--- src/rtl/board_io_adapter_if.sv ---
// Bundles the board-side buttons and VGA pins with the design-side colour, sync and enable signals.
// The slave modport is the adapter's view; the master modport is the view of whatever drives it.
interface board_io_adapter_if #(
  parameter int NUM_BTN     = 4,
  parameter int COLOR_IN_W  = 2,
  parameter int COLOR_OUT_W = 4
);
  logic [NUM_BTN-1:0]     btn_raw;
  logic [NUM_BTN-1:0]     btn_level;
  logic [NUM_BTN-1:0]     btn_press;
  logic                   clk_en;
  logic [COLOR_IN_W-1:0]  red_in;
  logic [COLOR_IN_W-1:0]  green_in;
  logic [COLOR_IN_W-1:0]  blue_in;
  logic                   hsync_in;
  logic                   vsync_in;
  logic                   blank_in;
  logic [COLOR_OUT_W-1:0] vga_red;
  logic [COLOR_OUT_W-1:0] vga_green;
  logic [COLOR_OUT_W-1:0] vga_blue;
  logic                   hsync;
  logic                   vsync;

  modport slave (
    input  btn_raw, red_in, green_in, blue_in, hsync_in, vsync_in, blank_in,
    output btn_level, btn_press, clk_en, vga_red, vga_green, vga_blue, hsync, vsync
  );

  modport master (
    output btn_raw, red_in, green_in, blue_in, hsync_in, vsync_in, blank_in,
    input  btn_level, btn_press, clk_en, vga_red, vga_green, vga_blue, hsync, vsync
  );
endinterface

--- src/rtl/board_io_adapter.sv ---
// Board I/O adapter: debounces the push-buttons, generates a divided clock enable,
// and expands and registers the design's colour and sync signals for the VGA DAC.
module board_io_adapter #(
  parameter int NUM_BTN         = 4,
  parameter int DEBOUNCE_CYCLES = 4,
  parameter int CLK_DIV         = 2,
  parameter int COLOR_IN_W      = 2,
  parameter int COLOR_OUT_W     = 4
) (
  input  logic               clock,
  input  logic               reset,
  board_io_adapter_if.slave  io
);

  localparam int CNT_W = (DEBOUNCE_CYCLES > 1) ? $clog2(DEBOUNCE_CYCLES) : 1;
  localparam int DIV_W = (CLK_DIV > 1) ? $clog2(CLK_DIV) : 1;
  localparam int SHIFT = COLOR_OUT_W - COLOR_IN_W;
  localparam logic [CNT_W-1:0] CNT_LAST = CNT_W'(DEBOUNCE_CYCLES - 1);
  localparam logic [DIV_W-1:0] DIV_LAST = DIV_W'(CLK_DIV - 1);

  logic [NUM_BTN-1:0] btnSync1_q, btnSync2_q;
  logic [NUM_BTN-1:0] btnLevel_q, btnLevel_d;
  logic [NUM_BTN-1:0] btnPress_q, btnPress_d;
  logic [CNT_W-1:0]   dbCnt_q [NUM_BTN];
  logic [CNT_W-1:0]   dbCnt_d [NUM_BTN];

  logic [DIV_W-1:0]   divCnt_q, divCnt_d;
  logic               clkEn_q, clkEn_d;

  logic [COLOR_OUT_W-1:0] vgaRed_q, vgaRed_d;
  logic [COLOR_OUT_W-1:0] vgaGreen_q, vgaGreen_d;
  logic [COLOR_OUT_W-1:0] vgaBlue_q, vgaBlue_d;
  logic                   hsync_q, vsync_q;

  // Full-scale input stays full-scale so white remains white on the wider DAC.
  function automatic logic [COLOR_OUT_W-1:0] expandColour(input logic [COLOR_IN_W-1:0] v);
    if (&v) begin
      return '1;
    end
    return COLOR_OUT_W'(v) << SHIFT;
  endfunction

  always_comb begin
    btnLevel_d = btnLevel_q;
    for (int i = 0; i < NUM_BTN; i++) begin
      dbCnt_d[i] = '0;
      if (btnSync2_q[i] != btnLevel_q[i]) begin
        if (dbCnt_q[i] == CNT_LAST) begin
          btnLevel_d[i] = ~btnLevel_q[i];
        end else begin
          dbCnt_d[i] = dbCnt_q[i] + CNT_W'(1);
        end
      end
    end
    btnPress_d = btnLevel_d & ~btnLevel_q;
  end

  // clk_en is a registered copy of the terminal-count compare, so the first tick
  // after reset lands CLK_DIV edges in and reset itself never shows a tick.
  always_comb begin
    divCnt_d = (divCnt_q == DIV_LAST) ? '0 : divCnt_q + DIV_W'(1);
    clkEn_d  = (divCnt_q == DIV_LAST);
  end

  always_comb begin
    vgaRed_d   = '0;
    vgaGreen_d = '0;
    vgaBlue_d  = '0;
    if (!io.blank_in) begin
      vgaRed_d   = expandColour(io.red_in);
      vgaGreen_d = expandColour(io.green_in);
      vgaBlue_d  = expandColour(io.blue_in);
    end
  end

  always_ff @(posedge clock) begin
    if (reset) begin
      btnSync1_q <= '0;
      btnSync2_q <= '0;
      btnLevel_q <= '0;
      btnPress_q <= '0;
      for (int i = 0; i < NUM_BTN; i++) begin
        dbCnt_q[i] <= '0;
      end
      divCnt_q   <= '0;
      clkEn_q    <= 1'b0;
      vgaRed_q   <= '0;
      vgaGreen_q <= '0;
      vgaBlue_q  <= '0;
      hsync_q    <= 1'b0;
      vsync_q    <= 1'b0;
    end else begin
      btnSync1_q <= io.btn_raw;
      btnSync2_q <= btnSync1_q;
      btnLevel_q <= btnLevel_d;
      btnPress_q <= btnPress_d;
      for (int i = 0; i < NUM_BTN; i++) begin
        dbCnt_q[i] <= dbCnt_d[i];
      end
      divCnt_q   <= divCnt_d;
      clkEn_q    <= clkEn_d;
      vgaRed_q   <= vgaRed_d;
      vgaGreen_q <= vgaGreen_d;
      vgaBlue_q  <= vgaBlue_d;
      hsync_q    <= io.hsync_in;
      vsync_q    <= io.vsync_in;
    end
  end

  assign io.btn_level = btnLevel_q;
  assign io.btn_press = btnPress_q;
  assign io.clk_en    = clkEn_q;
  assign io.vga_red   = vgaRed_q;
  assign io.vga_green = vgaGreen_q;
  assign io.vga_blue  = vgaBlue_q;
  assign io.hsync     = hsync_q;
  assign io.vsync     = vsync_q;

endmodule

--- src/flat_wrapper.sv ---
// flat-port wrapper written by rule: the top's interface ports become plain ports
module board_io_adapter_flat 
#(
  parameter int NUM_BTN         = 4,
  parameter int DEBOUNCE_CYCLES = 4,
  parameter int CLK_DIV         = 2,
  parameter int COLOR_IN_W      = 2,
  parameter int COLOR_OUT_W     = 4
)
  (clock, reset, io_btn_raw, io_red_in, io_green_in, io_blue_in, io_hsync_in, io_vsync_in, io_blank_in, io_btn_level, io_btn_press, io_clk_en, io_vga_red, io_vga_green, io_vga_blue, io_hsync, io_vsync);
  board_io_adapter_if #(.NUM_BTN(NUM_BTN), .COLOR_IN_W(COLOR_IN_W), .COLOR_OUT_W(COLOR_OUT_W)) io_i ();
  input  logic clock;
  input  logic reset;
  input wire logic [$bits(io_i.btn_raw)-1:0] io_btn_raw;
  input wire logic [$bits(io_i.red_in)-1:0] io_red_in;
  input wire logic [$bits(io_i.green_in)-1:0] io_green_in;
  input wire logic [$bits(io_i.blue_in)-1:0] io_blue_in;
  input wire logic [$bits(io_i.hsync_in)-1:0] io_hsync_in;
  input wire logic [$bits(io_i.vsync_in)-1:0] io_vsync_in;
  input wire logic [$bits(io_i.blank_in)-1:0] io_blank_in;
  output wire logic [$bits(io_i.btn_level)-1:0] io_btn_level;
  output wire logic [$bits(io_i.btn_press)-1:0] io_btn_press;
  output wire logic [$bits(io_i.clk_en)-1:0] io_clk_en;
  output wire logic [$bits(io_i.vga_red)-1:0] io_vga_red;
  output wire logic [$bits(io_i.vga_green)-1:0] io_vga_green;
  output wire logic [$bits(io_i.vga_blue)-1:0] io_vga_blue;
  output wire logic [$bits(io_i.hsync)-1:0] io_hsync;
  output wire logic [$bits(io_i.vsync)-1:0] io_vsync;
  assign io_i.btn_raw = io_btn_raw;
  assign io_i.red_in = io_red_in;
  assign io_i.green_in = io_green_in;
  assign io_i.blue_in = io_blue_in;
  assign io_i.hsync_in = io_hsync_in;
  assign io_i.vsync_in = io_vsync_in;
  assign io_i.blank_in = io_blank_in;
  assign io_btn_level = io_i.btn_level;
  assign io_btn_press = io_i.btn_press;
  assign io_clk_en = io_i.clk_en;
  assign io_vga_red = io_i.vga_red;
  assign io_vga_green = io_i.vga_green;
  assign io_vga_blue = io_i.vga_blue;
  assign io_hsync = io_i.hsync;
  assign io_vsync = io_i.vsync;
  board_io_adapter #(.NUM_BTN(NUM_BTN), .DEBOUNCE_CYCLES(DEBOUNCE_CYCLES), .CLK_DIV(CLK_DIV), .COLOR_IN_W(COLOR_IN_W), .COLOR_OUT_W(COLOR_OUT_W)) u_core (.clock(clock), .reset(reset), .io(io_i));
endmodule
--- config.mk ---
export PLATFORM = asap7
export DESIGN_NAME = board_io_adapter_flat
export DESIGN_NICKNAME = d
export VERILOG_FILES = /design/src/rtl/board_io_adapter_if.sv /design/src/rtl/board_io_adapter.sv /design/src/flat_wrapper.sv
export SDC_FILE = /design/constraint.sdc
export NUM_CORES = 1
export LEC_CHECK = 0
export ABC_AREA = 0
export BUFFER_PORTS_ARGS = -buffer_cell BUFx2_ASAP7_75t_R
export CAP_MARGIN = 20
export CORE_ASPECT_RATIO = 1.25
export CORE_UTILIZATION = 50
export CORNER = BC
export CTS_CLUSTER_SIZE = 20
export DETAILED_ROUTE_END_ITERATION = 8
export HOLD_SLACK_MARGIN = 5.0
export PLACE_DENSITY_LB_ADDON = 0.2
export SLEW_MARGIN = 0
export SYNTH_ARGS = -nofsm -noshare
export SYNTH_HDL_FRONTEND = slang
export SYNTH_SLANG_ARGS = --single-unit
--- constraint.sdc ---
# times in ps, capacitances in fF
create_clock -name clock -period 250 [get_ports clock]
set_clock_uncertainty 20 [all_clocks]
set_input_delay 12.5 -clock clock [delete_from_list [all_inputs] [get_ports clock]]
set_output_delay 12.5 -clock clock [all_outputs]
set_load 5 [all_outputs]
==> impl_metrics.json, run 1 <==
{
  "status": "finished clean",
  "finalCritPeriodShare": 0.596,
  "top_usage_layer": "M3",
  "die_y_um": 8.76,
  "r2r_end": "u_core.dbCnt_q[0][0]",
  "cap_viol_max_count": 0,
  "drt_wl_total_um": 311,
  "grt_pass1_wl_um": 519,
  "end_kind": "primary output",
  "cp-start-kind": "flop",
  "synth-seq-cells": 37,
  "worstPathRequired_ps": 218,
  "nFillCells": 158,
  "crit_path_cell_trace": "INVx1 > BUFx2",
  "layout_common_cells": "BUFx2, DFFHQNx1, INVx1",
  "grtUsagem4": 0.0419,
  "stdcell_count": 268,
  "cts.reportedPaths.clkPinSlew_ps": 25,
  "core_um2": 34.6,
  "m2_usage": 0.0997,
  "worstMarginPinSlew_ps": 46.5,
  "r2r_cells": 2,
  "crit_slowest_cell": "DFFHQNx1",
  "dp.cells": 201,
  "drc": 0,
  "cts_tree": "done",
  "grt_pass1_vias": 1327,
  "drt_pass1_iterations": 2,
  "overflow": 0,
  "max_slew_margin": 0.855,
  "cp_data_arrival_time_ps": 117,
  "multiInputGateArea_um2": 5.88,
  "ant_nets": 0,
  "leakage_nw": 15.6,
  "synth.avg_cell_area_um2": 0.151,
  "crit_path_start": "u_core.io.btn_level[1]",
  "layout.nets": 234,
  "cts_buffers": 5,
  "vias": 1274,
  "r2r_setup_slack_ps": 124,
  "yosysUniqueCellTypes": 14,
  "rsz0062_at_grt": "false",
  "holdCritPathClass": "input port to flop",
  "fin_total_pwr_uw": 397,
  "dpl.hpwl_um": 187,
  "ff_latch_area_um2": 10.8,
  "ctsResizeCount": 0,
  "syn2layout_area_growth_pct": 46.6,
  "io_buffer_count": 37,
  "synth_warnings": 1,
  "gp_congestion": 0.486,
  "grt_max_degree": 20,
  "die_x_um": 7.41,
  "grtUsagem3": 0.145,
  "r2r_start": "u_core.io.btn_level[0]",
  "grt.total_usage": 0.0637,
  "ir_worst_vdd_uv": 6260,
  "post_drt_via_cell_ratio": 4.75,
  "clock_latency_ps": 38,
  "fmax_mhz": 6710,
  "htreeDepth": 2,
  "yosysSeqAreaShare": 0.590,
  "start_util": 0.528,
  "finish.utilization": 0.774,
  "die_area_um2": 64.9,
  "powerDensity_mw_per_mm2": 14800,
  "syn_nets": 136,
  "cts.path.max_buffers": 2,
  "cts_setup_buffers": 0,
  "wl_per_cell_um": 1.16,
  "cts_sinks": 37,
  "io_pins": 38,
  "period_needed_ps": 149,
  "slew_viol_final": 0,
  "criticalPathCategory": "flop to primary output",
  "setup_viol": 0,
  "hold_depth": 6,
  "diodes": 0,
  "rows": 24,
  "layout-drive-gt1-share": 0.609,
  "crit_fanout": 4,
  "hold_viol_final": 0,
  "worstHoldStart": "io_blank_in",
  "root_buffer": "BUFx2",
  "critPathCapture": "io_btn_level[1]",
  "synth_cells": 121,
  "syn_area_um2": 18.3,
  "setup_tns_ps": 0,
  "final_common_cell": "BUFx2",
  "first_iter_violations": 21,
  "max_stage_delay_ps": 49
}
==> per-stage QoR <==
step                setup slack (ps)  hold WS, ps  cell area, um^2
floorplan                        126        -7.31             18.3
global placement                 112         5.60             21.9
detailed placement               111         5.84             21.9
CTS                              100         8.08             26.8
global route                    96.1         8.86             26.8
finish                           101         9.35             26.8
==> flip-flops by register name, summed over array words and instances, names as in the netlist <==
signal / count
u_core.io.clk_en: 1
u_core.btnSync1_q: 4
u_core.clkEn_d: 1
u_core.io.vga_red: 3
u_core.io.hsync: 1
u_core.btnSync2_q: 4
u_core.io.vsync: 1
u_core.io.btn_press: 4
u_core.io.vga_blue: 3
u_core.io.btn_level: 4
u_core.io.vga_green: 3
u_core.dbCnt_q: 8
==> routing by layer <==
layer,wire length [um],part of all wire
M7,0,0
M2,100,0.32
M4,37,0.12
M6,0,0
M3,162,0.52
M5,9,0.029
==> cell usage after synthesis <==
| cell type | instances | area share |
|---|---|---|
| NOR2x2 | 1 | 0.0080 |
| OA21x2 | 4 | 0.022 |
| BUFx2 | 3 | 0.012 |
| AND3x1 | 8 | 0.038 |
| INVx1 | 24 | 0.057 |
| AND3x2 | 3 | 0.017 |
| AOI211x1 | 4 | 0.038 |
| DFFHQNx1 | 37 | 0.59 |
| BUFx6f | 2 | 0.016 |
| AND2x2 | 13 | 0.062 |
| INVx2 | 1 | 0.0032 |
| NOR2x1 | 9 | 0.043 |
| XOR2x2 | 8 | 0.070 |
| AND4x1 | 4 | 0.022 |
==> how the worst min path moves through the flow <==
| stage | to | slack, ps |
|---|---|---|
| finish | u_core.io.vga_green[0] | 9 |
| global route | u_core.io.vga_green[0] | 9 |
| CTS | u_core.io.vga_green[0] | 8 |
| detailed placement | u_core.io.vga_blue[0] | 6 |
| global placement | u_core.io.vga_blue[0] | 6 |
| floorplan | u_core.io.vga_blue[0] | -7 |
==> worst max-delay path, delay by kind of cell, from the launching register on <==
kind	cells	cell delay, ps
flops	1	49
buf+inv	2	29
==> report_power, final <==
part           internal (mW)  switching, mW
Sequential             0.227        0.00384
Clock                 0.0438         0.0730
Combinational         0.0287         0.0208
Total                  0.299         0.0976
==> logic make-up after synthesis <==
kind of cell	count (synthesis)	synth area share
simple gates	38	0.191
flops	37	0.590
buf+inv	30	0.0885
compound gates	8	0.0606
xor+xnor	8	0.0702
==> layout make-up <==
class / instances / share of cell area
Clock buffer: 7 / 0.0207
Multi-Input combinational cell: 54 / 0.219
Inverter: 25 / 0.0413
Sequential cell: 37 / 0.403
Tap cell: 48 / 0.0522
Timing Repair Buffer: 96 / 0.261
Clock inverter: 1 / 0.00272
==> repair_timing <==
action | in CTS | in global routing
endpoints found under the setup margin | 0 | 0
endpoints found under the hold margin | 24 | 0
hold buffers | 59 | 0
No activity file was read; power rests on OpenSTA's default activity.
==> run 2, diff against run 1 <==
--- a/config.mk
+++ b/config.mk
@@ -9,7 +9,7 @@
 export BUFFER_PORTS_ARGS = -buffer_cell BUFx2_ASAP7_75t_R
 export CAP_MARGIN = 20
 export CORE_ASPECT_RATIO = 1.25
-export CORE_UTILIZATION = 50
+export CORE_UTILIZATION = 47
 export CORNER = BC
 export CTS_CLUSTER_SIZE = 20
 export DETAILED_ROUTE_END_ITERATION = 8
==> constraint.sdc (replaced) <==
# times in ps, capacitances in fF
create_clock -name clock -period 122 [get_ports clock]
set_clock_uncertainty 20 [all_clocks]
set_input_delay 6.1 -clock clock [delete_from_list [all_inputs] [get_ports clock]]
set_output_delay 6.1 -clock clock [all_outputs]
set_load 5 [all_outputs]
==> run 2 against run 1 <==
  * The flow now finishes with violations (negative setup slack)
  * Global-route usage up 0.63 points
  * Combinational power up 130%
  * First-iteration DRC count is 33% lower
  * Wire length is 14% higher
  * Clock power increased by 92%
  * Core utilization rose by 2.6 points
  * Cell count increased by 10%
  * Count of clock-buffer cells in the layout is the same
  * Hold slack worse by 2.8 ps
  * Sequential cell count unchanged
  * Largest power group unchanged
==> impl_metrics.json, run 2 (synthesized netlist as in run 1, its figures left out) <==
{
  "io_pins": 38,
  "nFillCells": 157,
  "route.m3.wl_um": 197,
  "post_drt_via_cell_ratio": 4.70,
  "io_buffer_count": 37,
  "p_clk_frac": 0.277,
  "ir_worst_vdd_uv": 13200,
  "setup_viol": 31,
  "drc": 0,
  "cts_tree": "done",
  "layout.nets": 260,
  "r2r_cells": 3,
  "worstHoldStart": "io_blue_in[1]",
  "slew_viol_final": 0,
  "worstPathRequired_ps": 96,
  "rows": 25,
  "fmax_mhz": 7030,
  "max_stage_delay_ps": 42,
  "grt.total_usage": 0.0701,
  "vias": 1387,
  "final_common_cell": "BUFx2",
  "r2r_start": "u_core.io.btn_level[2]",
  "gp_congestion": 0.497,
  "core_um2": 37.2,
  "layout_common_cells": "BUFx2, DFFHQNx1, BUFx3",
  "syn2layout_area_growth_pct": 62.7,
  "powerDensity_mw_per_mm2": 27400,
  "wl_per_cell_um": 1.21,
  "status": "complete, but fails checks",
  "holdCritPathClass": "input port to flop",
  "crit_slowest_cell": "DFFHQNx1",
  "period_needed_ps": 142,
  "die_x_um": 7.58,
  "root_buffer": "BUFx2",
  "cts.reportedPaths.clkPinSlew_ps": 24,
  "worstMarginPinSlew_ps": 47.0,
  "layout-drive-gt1-share": 0.665,
  "criticalPathCategory": "flop to primary output",
  "die_y_um": 8.97,
  "cts.path.max_buffers": 2,
  "crit_fanout": 2,
  "setup_slack_ps": -20.2,
  "end_kind": "primary output",
  "start_util": 0.492,
  "leakage_nw": 20.1,
  "setup_tns_ps": -208,
  "cp-start-kind": "flop",
  "intPower_uw": 620,
  "r2r_setup_slack_ps": -7,
  "grt_max_degree": 20,
  "cts_buffers": 5,
  "drt_wl_total_um": 356,
  "wl_m4_um": 31,
  "swShare": 0.238,
  "cp_data_arrival_time_ps": 116,
  "die_area_um2": 68.0,
  "r2r_end": "u_core.dbCnt_q[2][0]",
  "power.switching_uw": 193,
  "ant_nets": 0,
  "hold_depth": 6,
  "finalCritPeriodShare": 1.17,
  "hold_viol_final": 0,
  "regMostFlops": "u_core.dbCnt_q",
  "dpl.hpwl_um": 204,
  "grt_pass1_wl_um": 600,
  "htreeDepth": 2,
  "min_to": "u_core.io.vga_blue[0]",
  "first_iter_violations": 14,
  "cap_viol_max_count": 0,
  "cts_sinks": 37,
  "crit_path_cell_trace": "BUFx3 > INVx2 > BUFx6f",
  "ff_latch_area_um2": 10.8,
  "seqPwrFrac": 0.580,
  "overflow": 0,
  "fin_total_pwr_uw": 814,
  "clock_latency_ps": 37,
  "rsz0062_at_grt": "true",
  "multiInputGateArea_um2": 5.88,
  "drt_pass1_iterations": 3,
  "critPathBufInv": 3,
  "diodes": 0,
  "wl_m2_um": 113,
  "path_delay_family": "flip-flops",
  "largest_reg_flops": 8,
  "combPwrFrac": 0.143,
  "violations": "negative setup slack",
  "grt_pass1_vias": 1521,
  "max_slew_margin": 0.853
}
## run 2: worst register-to-register path: cells and delay by family (launching register included)
family	cells	stage delay, ps
DFF	1	43
xor gates and xnor gates	1	25
and+or+nand+nor	1	18
buffers and inverters	1	16
## run 2: repair_timing
| item | CTS | global route |
|---|---|---|
| hold buffers | 67 | 0 |
| setup buffers | 8 | 2 |
| endpoints found under the hold margin | 37 | 0 |
| pin swaps | 2 | 7 |
| endpoints found under the setup margin | 24 | 36 |
| gates resized for setup | 35 | 3 |
## run 2: how the worst max path moves through the flow
stage	start	to	slack [ps]	cells past startpoint
floorplan	u_core.dbCnt_q[1][0]	u_core.dbCnt_q[1][1]	-0.5	2
global route	u_core.io.btn_level[3]	io_btn_level[3]	-25	3
CTS	u_core.io.btn_level[3]	io_btn_level[3]	-20	3
finish	u_core.io.btn_level[2]	io_btn_level[2]	-20	3
detailed placement	u_core.dbCnt_q[1][0]	u_core.dbCnt_q[1][1]	-4	2
global placement	u_core.dbCnt_q[1][0]	u_core.dbCnt_q[1][1]	-2	2
## run 2: final cells by class
type,instances,share of cell area
sequential,37,0.363
clock buffer,7,0.0186
multi-input combinational,54,0.198
inverter,25,0.0392
tap,50,0.0490
timing repair buffer,122,0.333
## run 2: power groups by stage
stage / Combinational (mW) / Clock, mW / Sequential [mW]
after global placement: 0.0673 / 0 / 0.490
final: 0.116 / 0.225 / 0.472
after CTS: 0.115 / 0.226 / 0.472
after floorplan: 0.0450 / 0 / 0.490
after global routing: 0.121 / 0.238 / 0.473
after detailed placement: 0.0679 / 0 / 0.490
## run 2: through the flow
stage	instance area [um^2]	setup slack (ps)	utilization	std cells	hold slack (ps)
4_1_cts	29.6	-19.7	0.795	295	5.05
3_3_place_gp	22.8	-1.56	0.613	213	-0.820
2_1_floorplan	18.3	-0.450	-	121	-13.7
6_report	29.7	-20.2	0.800	295	6.50
5_1_grt	29.7	-25.1	0.800	295	5.92
3_5_place_dp	22.8	-3.64	0.613	213	-0.700
## run 2: routing by layer
layer | GRT usage | vias up | part of all wire
M1 | - | 610 | -
M2 | 0.108 | 710 | 0.32
M3 | 0.164 | 55 | 0.55
M4 | 0.0381 | 12 | 0.087
M5 | 0.0275 | 0 | 0.037
M6 | 0 | 0 | 0
M7 | 0 | - | 0
==> run 3, diff against run 2 <==
--- a/config.mk
+++ b/config.mk
@@ -8,7 +8,6 @@
 export ABC_AREA = 0
 export BUFFER_PORTS_ARGS = -buffer_cell BUFx2_ASAP7_75t_R
 export CAP_MARGIN = 20
-export CORE_ASPECT_RATIO = 1.25
 export CORE_UTILIZATION = 47
 export CORNER = BC
 export CTS_CLUSTER_SIZE = 20
@@ -19,3 +18,4 @@
 export SYNTH_ARGS = -nofsm -noshare
 export SYNTH_HDL_FRONTEND = slang
 export SYNTH_SLANG_ARGS = --single-unit
+export TNS_END_PERCENT = 50
==> run 3 against run 2 <==
  * The flow still finishes with violations (negative setup slack)
  * Maximum frequency up 0.41%
  * Register-to-register slack worse by 7 ps
  * Sequential cell count unchanged
  * Non-clock buffer count is 2 higher
  * Total power increased by 9.8%
  * Worst setup slack improved by 0.58 ps
  * Final area up 0.15%
  * Via count rose by 4.9%
  * Combinational power is essentially flat
  * Critical endpoint unchanged
  * Largest cell class unchanged
==> impl_metrics.json, run 3 (synthesized netlist as in run 1, its figures left out) <==
{
  "status": "complete, but fails checks",
  "violations": "negative setup slack",
  "regMostFlops": "u_core.dbCnt_q",
  "rows": 22,
  "worstPathRequired_ps": 96,
  "end_kind": "primary output",
  "ir_worst_vdd_uv": 10100,
  "layout.nets": 262,
  "slew_viol_final": 0,
  "critPathBufInv": 3,
  "wl_m2_um": 121,
  "dp_slack_ps": -2.82,
  "wl_per_cell_um": 1.29,
  "cts_buffers": 5,
  "die_y_um": 8.24,
  "drc": 0,
  "drt_pass1_iterations": 2,
  "overflow": 0,
  "rsz0062_at_grt": "true",
  "grt_pass1_wl_um": 617,
  "crit_path_cell_trace": "BUFx3 > INVx2 > BUFx6f",
  "wl_m4_um": 30,
  "post_drt_via_cell_ratio": 4.98,
  "powerDensity_mw_per_mm2": 30000,
  "crit_slowest_cell": "DFFHQNx1",
  "io_buffer_count": 37,
  "htreeDepth": 2,
  "cts_sinks": 37,
  "root_buffer": "BUFx2",
  "leakage_nw": 19.9,
  "ff_latch_area_um2": 10.8,
  "start_util": 0.496,
  "die_area_um2": 67.8,
  "multiInputGateArea_um2": 5.88,
  "cts.path.max_buffers": 2,
  "path_delay_family": "flip-flops",
  "drt_wl_total_um": 376,
  "nFillCells": 141,
  "holdCritPathClass": "input port to flop",
  "core_um2": 36.9,
  "layout_common_cells": "BUFx2, DFFHQNx1, BUFx3",
  "layout-drive-gt1-share": 0.669,
  "crit_fanout": 2,
  "clock_latency_ps": 39,
  "worstMarginPinSlew_ps": 47.8,
  "fin_total_pwr_uw": 893,
  "cts_tree": "done",
  "max_slew_margin": 0.850,
  "cts.reportedPaths.clkPinSlew_ps": 25,
  "cp_data_arrival_time_ps": 116,
  "setup_viol": 35,
  "grt.total_usage": 0.0748,
  "die_x_um": 8.24,
  "dpl.hpwl_um": 191,
  "criticalPathCategory": "flop to primary output",
  "cap_viol_max_count": 0,
  "largest_reg_flops": 8,
  "hold_viol_final": 0,
  "setup_slack_ps": -19.6,
  "max_stage_delay_ps": 41,
  "gp_congestion": 0.515,
  "io_pins": 38,
  "ant_nets": 0,
  "first_iter_violations": 18,
  "fmax_mhz": 7060,
  "route.m3.wl_um": 200,
  "finalCritPeriodShare": 1.16,
  "syn2layout_area_growth_pct": 62.9,
  "period_needed_ps": 142,
  "diodes": 0,
  "grt_max_degree": 20,
  "final_common_cell": "BUFx2",
  "grt_pass1_vias": 1500,
  "vias": 1455,
  "cp-start-kind": "flop"
}
## run 3: changes by cell type in the layout (fill, tap and decap cells not counted), sizes merged
cell and change:
BUF +3
## run 3: stage by stage
stage | setup TNS (ps) | cells | util | instance area, um^2 | hold WS (ps)
finish | -243 | 292 | 0.808 | 29.8 | 8.63
global route | -386 | 292 | 0.808 | 29.8 | 7.21
CTS | -220 | 291 | 0.805 | 29.7 | 5.69
detailed placement | -13.2 | 204 | 0.606 | 22.4 | -0.531
global placement | -6.22 | 204 | 0.606 | 22.4 | -0.848
floorplan | -0.501 | 121 | - | 18.3 | -13.7
## run 3: worst paths after layout
kind                                from                    end  slack (ps)  cells past startpoint
setup / recovery  u_core.io.btn_level[2]        io_btn_level[2]         -20                      3
hold / removal             io_blue_in[1]  u_core.io.vga_blue[3]           9                      6
setup reg to reg  u_core.io.btn_level[1]   u_core.dbCnt_q[1][0]         -14                      4
hold reg to reg     u_core.btnSync1_q[1]   u_core.btnSync2_q[1]          12                      1
## run 3: where the power goes
part           switching [mW]  leakage (nW)  total (mW)  internal [mW]
Combinational          0.0475          13.2       0.117         0.0698
Clock                   0.153         0.620       0.303          0.150
Sequential            0.00743          6.03       0.473          0.465
## run 3: timing repair
action | 4_1_cts | 5_1_grt
hold buffers | 71 | 0
setup buffers | 8 | 1
endpoints found under the setup margin | 23 | 36
gates resized for setup | 35 | 0
hold endpoints to repair | 37 | 0
pin swaps | 6 | 0
## run 3: worst register-to-register path: stages (launching register included)
cell	delay, ps
DFFHQNx1	41
BUFx3	16
BUFx3	12
XOR2x2	24
AND3x1	18
## run 3: final cells by class
| class | instances | area share |
|---|---|---|
| clock buffer | 8 | 0.0279 |
| inverter | 25 | 0.0392 |
| multi-input combinational | 54 | 0.197 |
| sequential | 37 | 0.362 |
| tap | 44 | 0.0431 |
| timing repair buffer | 124 | 0.330 |
## run 3: layer usage
layer	global-route usage	vias to the layer above	share of wire
M1	-	615	-
M2	0.124	741	0.32
M3	0.163	67	0.53
M4	0.0350	32	0.080
M5	0.0432	0	0.061
M6	0	0	0
M7	0	-	0
